[src/rtl/spwm_pkg.sv]
// rtl/spwm_pkg.sv - shared encodings for the SPWM carrier generator
package spwm_pkg;

    typedef enum logic [1:0] {
        MODE_TRI    = 2'd0,
        MODE_SAW_UP = 2'd1,
        MODE_SAW_DN = 2'd2,
        MODE_RSVD   = 2'd3
    } mode_t;

    typedef enum logic [1:0] {
        IDLE = 2'd0,
        INIT = 2'd1,
        RUN  = 2'd2
    } state_t;

endpackage

[src/rtl/carrier_fold.sv]
// rtl/carrier_fold.sv - combinational fold of a carrier phase into a carrier value
module carrier_fold
    import spwm_pkg::*;
#(
    parameter int CNT_W = 8
) (
    input  logic [CNT_W:0]   p,
    input  logic [CNT_W-1:0] peak,
    input  mode_t            mode,
    output logic [CNT_W-1:0] value
);

    always_comb begin
        value = '0;
        case (mode)
            // descending half of the triangle: 2*peak - p always lands in 1..peak
            MODE_TRI:    value = (p < {1'b0, peak}) ? p[CNT_W-1:0]
                                                    : CNT_W'({peak, 1'b0} - p);
            MODE_SAW_UP: value = p[CNT_W-1:0];
            MODE_SAW_DN: value = peak - p[CNT_W-1:0];
            default:     value = '0;
        endcase
    end

endmodule

[src/rtl/phase_shifted_carrier_gen.sv]
// rtl/phase_shifted_carrier_gen.sv - N_CH phase-shifted triangle/sawtooth carrier generator
module phase_shifted_carrier_gen
    import spwm_pkg::*;
#(
    parameter int N_CH  = 4,
    parameter int CNT_W = 8
) (
    input  logic                    clk,
    input  logic                    reset,
    input  logic                    start,
    input  logic                    stop,
    input  logic                    sync,
    input  logic                    step,
    input  logic [1:0]              mode,
    input  logic [CNT_W-1:0]        peak,
    input  logic [CNT_W:0]          phase_step,
    output logic [N_CH*CNT_W-1:0]   value,
    output logic                    peak_pulse,
    output logic                    valley_pulse,
    output logic                    running,
    output logic                    cfg_err
);

    localparam int PH_W  = CNT_W + 1;
    localparam int IDX_W = (N_CH > 1) ? $clog2(N_CH) : 1;

    state_t             state;
    state_t             state_nxt;

    logic [CNT_W-1:0]   sh_peak;
    mode_t              sh_mode;
    logic [PH_W-1:0]    sh_pstep;
    logic [PH_W-1:0]    sh_period;
    logic [PH_W-1:0]    wrap_max;

    logic [PH_W-1:0]    cand_period;
    logic               cfg_ok;
    logic               req_cfg;
    logic               accept;
    logic               reject;

    logic [PH_W-1:0]    acc;
    logic [PH_W:0]      acc_sum;
    logic [PH_W-1:0]    acc_nxt;
    logic [IDX_W-1:0]   init_idx;
    logic               init_last;
    logic               init_load;

    logic               run_step;
    logic               ph_upd;

    logic [PH_W-1:0]    phase    [N_CH];
    logic [CNT_W-1:0]   fold_val [N_CH];

    // candidate configuration is evaluated from the live inputs
    always_comb begin
        cand_period = (mode_t'(mode) == MODE_TRI) ? {peak, 1'b0}
                                                  : ({1'b0, peak} + PH_W'(1));
        cfg_ok      = (peak >= CNT_W'(2)) && (mode_t'(mode) != MODE_RSVD)
                      && (phase_step < cand_period);
        req_cfg     = !stop && ((start && state == IDLE) || (sync && state == RUN));
        accept      = req_cfg && cfg_ok;
        reject      = req_cfg && !cfg_ok;
    end

    always_comb begin
        wrap_max  = sh_period - PH_W'(1);
        acc_sum   = {1'b0, acc} + {1'b0, sh_pstep};
        acc_nxt   = (acc_sum >= {1'b0, sh_period}) ? PH_W'(acc_sum - {1'b0, sh_period})
                                                   : PH_W'(acc_sum);
        init_last = (init_idx == IDX_W'(N_CH - 1));
        init_load = (state == INIT) && !stop;
        run_step  = (state == RUN) && step && !stop && !accept;
    end

    always_ff @(posedge clk or negedge reset) begin
        if (!reset) begin
            state <= IDLE;
        end else begin
            state <= state_nxt;
        end
    end

    always_comb begin
        state_nxt = state;
        if (stop) begin
            state_nxt = IDLE;
        end else if (accept) begin
            state_nxt = INIT;
        end else if (state == INIT && init_last) begin
            state_nxt = RUN;
        end
    end

    assign running = (state == RUN);

    always_ff @(posedge clk or negedge reset) begin
        if (!reset) begin
            sh_peak   <= '0;
            sh_mode   <= MODE_TRI;
            sh_pstep  <= '0;
            sh_period <= '0;
            acc       <= '0;
            init_idx  <= '0;
            cfg_err   <= 1'b0;
        end else begin
            cfg_err <= reject;
            if (accept) begin
                sh_peak   <= peak;
                sh_mode   <= mode_t'(mode);
                sh_pstep  <= phase_step;
                sh_period <= cand_period;
                acc       <= '0;
                init_idx  <= '0;
            end else if (init_load) begin
                acc      <= acc_nxt;
                init_idx <= init_idx + IDX_W'(1);
            end
        end
    end

    // INIT seeds one channel per cycle; RUN advances all channels together
    always_ff @(posedge clk or negedge reset) begin
        if (!reset) begin
            for (int k = 0; k < N_CH; k++) begin
                phase[k] <= '0;
            end
        end else begin
            for (int k = 0; k < N_CH; k++) begin
                if (init_load && init_idx == IDX_W'(k)) begin
                    phase[k] <= acc;
                end else if (run_step) begin
                    phase[k] <= (phase[k] == wrap_max) ? '0 : phase[k] + PH_W'(1);
                end
            end
        end
    end

    for (genvar g = 0; g < N_CH; g++) begin : g_fold
        carrier_fold #(
            .CNT_W (CNT_W)
        ) u_fold (
            .p     (phase[g]),
            .peak  (sh_peak),
            .mode  (sh_mode),
            .value (fold_val[g])
        );
    end

    // ph_upd marks that the phases moved, so the next value load may raise an edge pulse
    always_ff @(posedge clk or negedge reset) begin
        if (!reset) begin
            ph_upd       <= 1'b0;
            value        <= '0;
            peak_pulse   <= 1'b0;
            valley_pulse <= 1'b0;
        end else begin
            ph_upd <= run_step || (init_load && init_last);
            if (state == RUN) begin
                for (int k = 0; k < N_CH; k++) begin
                    value[k*CNT_W +: CNT_W] <= fold_val[k];
                end
                peak_pulse   <= ph_upd && (fold_val[0] == sh_peak);
                valley_pulse <= ph_upd && (fold_val[0] == '0);
            end else begin
                peak_pulse   <= 1'b0;
                valley_pulse <= 1'b0;
            end
        end
    end

endmodule

[config.mk]
export PLATFORM = asap7
export DESIGN_NAME = phase_shifted_carrier_gen
export DESIGN_NICKNAME = d
export VERILOG_FILES = /design/src/rtl/spwm_pkg.sv /design/src/rtl/carrier_fold.sv /design/src/rtl/phase_shifted_carrier_gen.sv
export SDC_FILE = /design/constraint.sdc
export NUM_CORES = 1
export LEC_CHECK = 0
export CAP_MARGIN = 20
export CORE_MARGIN = 1.2
export CORE_UTILIZATION = 55
export CORNER = TC
export CTS_CLUSTER_DIAMETER = 5
export DETAILED_ROUTE_END_ITERATION = 12
export DONT_BUFFER_PORTS = 1
export GPL_TIMING_DRIVEN = 0
export PLACE_DENSITY_LB_ADDON = 0.2
export SYNTH_ARGS = -nofsm -noshare
export SYNTH_HDL_FRONTEND = slang
export SYNTH_SLANG_ARGS = --single-unit
[constraint.sdc]
# times in ps, capacitances in fF
create_clock -name clk -period 880 [get_ports clk]
set_input_delay 176 -clock clk [delete_from_list [all_inputs] [get_ports clk]]
set_output_delay 176 -clock clk [all_outputs]
set_load 2 [all_outputs]
==> impl_metrics.ini <==
[timing]
unrepaired_setup_endpoints_after_global_routing = no
report.final.setup_viol = 0
fmaxAchievable_mhz = 1640
final.setup_skew_ps = 5.90
fin_tns_setup_ps = 0
max_slew.worst_pin.slew_ps = 175
report.final.slew_viol_count = 0
final.period_utilization = 0.694
worst_slew_margin_rel = 0.453
hold_viol_final = 0
final.min_clock_period_ps = 610

[logic_synthesis]
most_frequent_cells_after_synthesis = INVx1, DFFASRHQNx1, AO21x1
post-synth-top-count-cell = INVx1
synth.largest_area_cell = DFFASRHQNx1
syn-cell-area_um2 = 166
synthCells = 1290
post_synth_main_area_contributors = DFFASRHQNx1, XNOR2x2, AO21x1
async_reset_ff_frac = 1.00
synth_seq_area_share = 0.258
syn_area_per_cell_um2 = 0.129
ys_seq_elements = 113
ys_types = 55
yosysTopAreaCellShare = 0.258
yosysWarnings = 1
synth_ff_type = DFFASRHQNx1

[floorplan]
ios = 61
fp-row-count = 63
die_area_um2 = 391
initial_core_util = 0.565
placeableCoreArea_um2 = 294
chipHeight_um = 19.8
die_x_um = 19.8

[finish]
fin_util = 0.612
layout.cell_area.non_filler_um2 = 180
area_growth_syn_to_layout_pct = 8.43
layout_nets = 1473
fraction_of_layout_cells_with_a_size_suffix_above_1 = 0.352
insertedDiodeCount = 0

[critical_path]
critical_path_required_ps = 949
worst_ep_arrival_time_ps = 680
kind_of_critical_path = flop to flop
timing.critical_path.fanout_max = 5
critical_path.endpoint_type = flop
startpoint_type = flop

[clock_network]
htreeDepth = 4
worstSkewPairLatency_ps = 86
cts.sinks = 113
cts-root-buf = BUFx4
cts_buffer_depth = 2
cts_setup_buffers = 0
post_cts_hold_buffer_count = 0
cts_tree = done
cts-buffers-inserted = 17
clk_pin_slew_ps = 16
cts_resized = 0

[power]
clock_group_share_of_total_power = 0.127
power_density_nw_per_um2 = 8230
intPower_uw = 843
switching_share = 0.430
power.sequential.fraction = 0.181
static-leakage-power_uw = 0.136
pwr-share-comb = 0.692
max-vdd-ir-drop_mv = 2.99
power.switching_uw = 637

[routing]
firstDrtPassIters = 4
wl_per_cell_um = 2.72
route.m3.wl_um = 2200
wirelength_m2_um = 1390
detailroute.via_count = 12900
dr_wl_m4_um = 553
dr.first_iter.drc_count = 286
drc = 0
drtAntennaViolNets = 0
drt-vias-per-instance = 8.29
totalWireLength_um = 4240

[placement]
dpl_cell_area_um2 = 175
gp_congestion = 0.606
dp_hpwl_um = 3300
io_buffer_count = 0

[grt]
vias_in_the_first_global_route = 11300
grt.overflow.total = 0
grt_first_pass_wirelength_um = 6320
grt_use_total = 0.131
pin_count_of_the_biggest_net_entering_global_routing = 114

[status]
result_of_the_run = finished, final reports clean

[worst_hold_path]
hold_path.class = flop to flop

[flow_run]
max-cap-violations = 0
[worst paths after layout]
check | to | cells past startpoint | slack (ps) | from
worst max-delay path | acc[0] | 17 | 270 | sh_pstep[0]
min in group asynchronous | cfg_err | 0 | 73 | reset
worst max register to register | acc[0] | 17 | 270 | sh_pstep[0]
worst min register to register | value[13] | 1 | 57 | value[13]
max in group asynchronous | valley_pulse | 0 | 751 | reset
worst min-delay path | value[13] | 1 | 57 | value[13]
[cells by family after synthesis]
| kind of cell | synth area share |
|---|---|
| AO/OA/AOI/OAI | 0.266 |
| AND/OR/NAND/NOR | 0.208 |
| buffers and inverters | 0.0887 |
| flip-flops | 0.258 |
| XOR/XNOR | 0.105 |
| adder cells (fa/ha/maj) | 0.0743 |
| other | 0.000264 |
[critical path, cell delays in order, from the launching register on]
cell and delay (ps):
DFFASRHQNx1 80, OR2x2 34, BUFx2 23, FAx1 50, INVx1 25, FAx1 23, INVx1 18, FAx1 26
INVx1 21, FAx1 33, AO21x1 31, AO22x2 28, AND5x1 29, OR5x1 52, OA211x2 40, XOR2x2 38
OA21x2 22, AO21x2 20
[registers in the layout, summed over array words and instances (netlist names)]
register	flops
sh_period	9
valley_pulse	1
peak_pulse	1
state	2
phase	36
sh_mode	2
ph_upd	1
cfg_err	1
acc	9
sh_pstep	9
sh_peak	8
value	32
init_idx	2
[routing by layer]
layer | vias to the layer above | global-route usage | share of wire
M3 | 995 | 0.285 | 0.52
M5 | 2 | 0.0275 | 0.025
M2 | 7244 | 0.288 | 0.33
M4 | 101 | 0.0320 | 0.13
M7 | - | 0 | 0
M6 | 0 | 0 | 0
M1 | 4597 | - | -
[metrics by stage]
step / worst slack (ps) / total power [uW] / std cells / hold WS (ps)
floorplan: 301 / 1180 / 1402 / 55.2
global placement: 277 / 1270 / 1528 / 56.9
detailed placement: 273 / 1290 / 1528 / 57.4
CTS: 270 / 1470 / 1560 / 57.1
global route: 251 / 1530 / 1560 / 58.8
finish: 270 / 1480 / 1560 / 56.5
[power groups by stage]
stage	clock [uW]	combinational [uW]	sequential, uW
6_report	188	1030	268
5_1_grt	194	1060	271
4_1_cts	188	1020	267
2_1_floorplan	0	919	261
3_3_place_gp	0	1000	270
3_5_place_dp	0	1020	271
[cell type report]
cell class	count	area, um^2
clock inverter	6	0.467
tie	113	4.94
clock buffer	26	4.96
tap	126	3.67
multi-input combinational	924	108
fill	1618	114
buffer	96	7.87
sequential	113	42.8
inverter	156	6.85
[layout by cell type (no fill, tap or decap), types with 42 or more instances in the layout]
| master | n |
|---|---|
| DFFASRHQNx1 | 113 |
| NOR2x1 | 42 |
| NAND2x1 | 62 |
| INVx1 | 154 |
| TIEHIx1 | 113 |
| AO21x1 | 110 |
| AND3x1 | 64 |
| OR3x1 | 50 |
| MAJx2 | 52 |
| XNOR2x2 | 82 |
| BUFx2 | 78 |
| AND2x2 | 51 |
| OA21x2 | 61 |
Power figures use the tool's default switching activity.
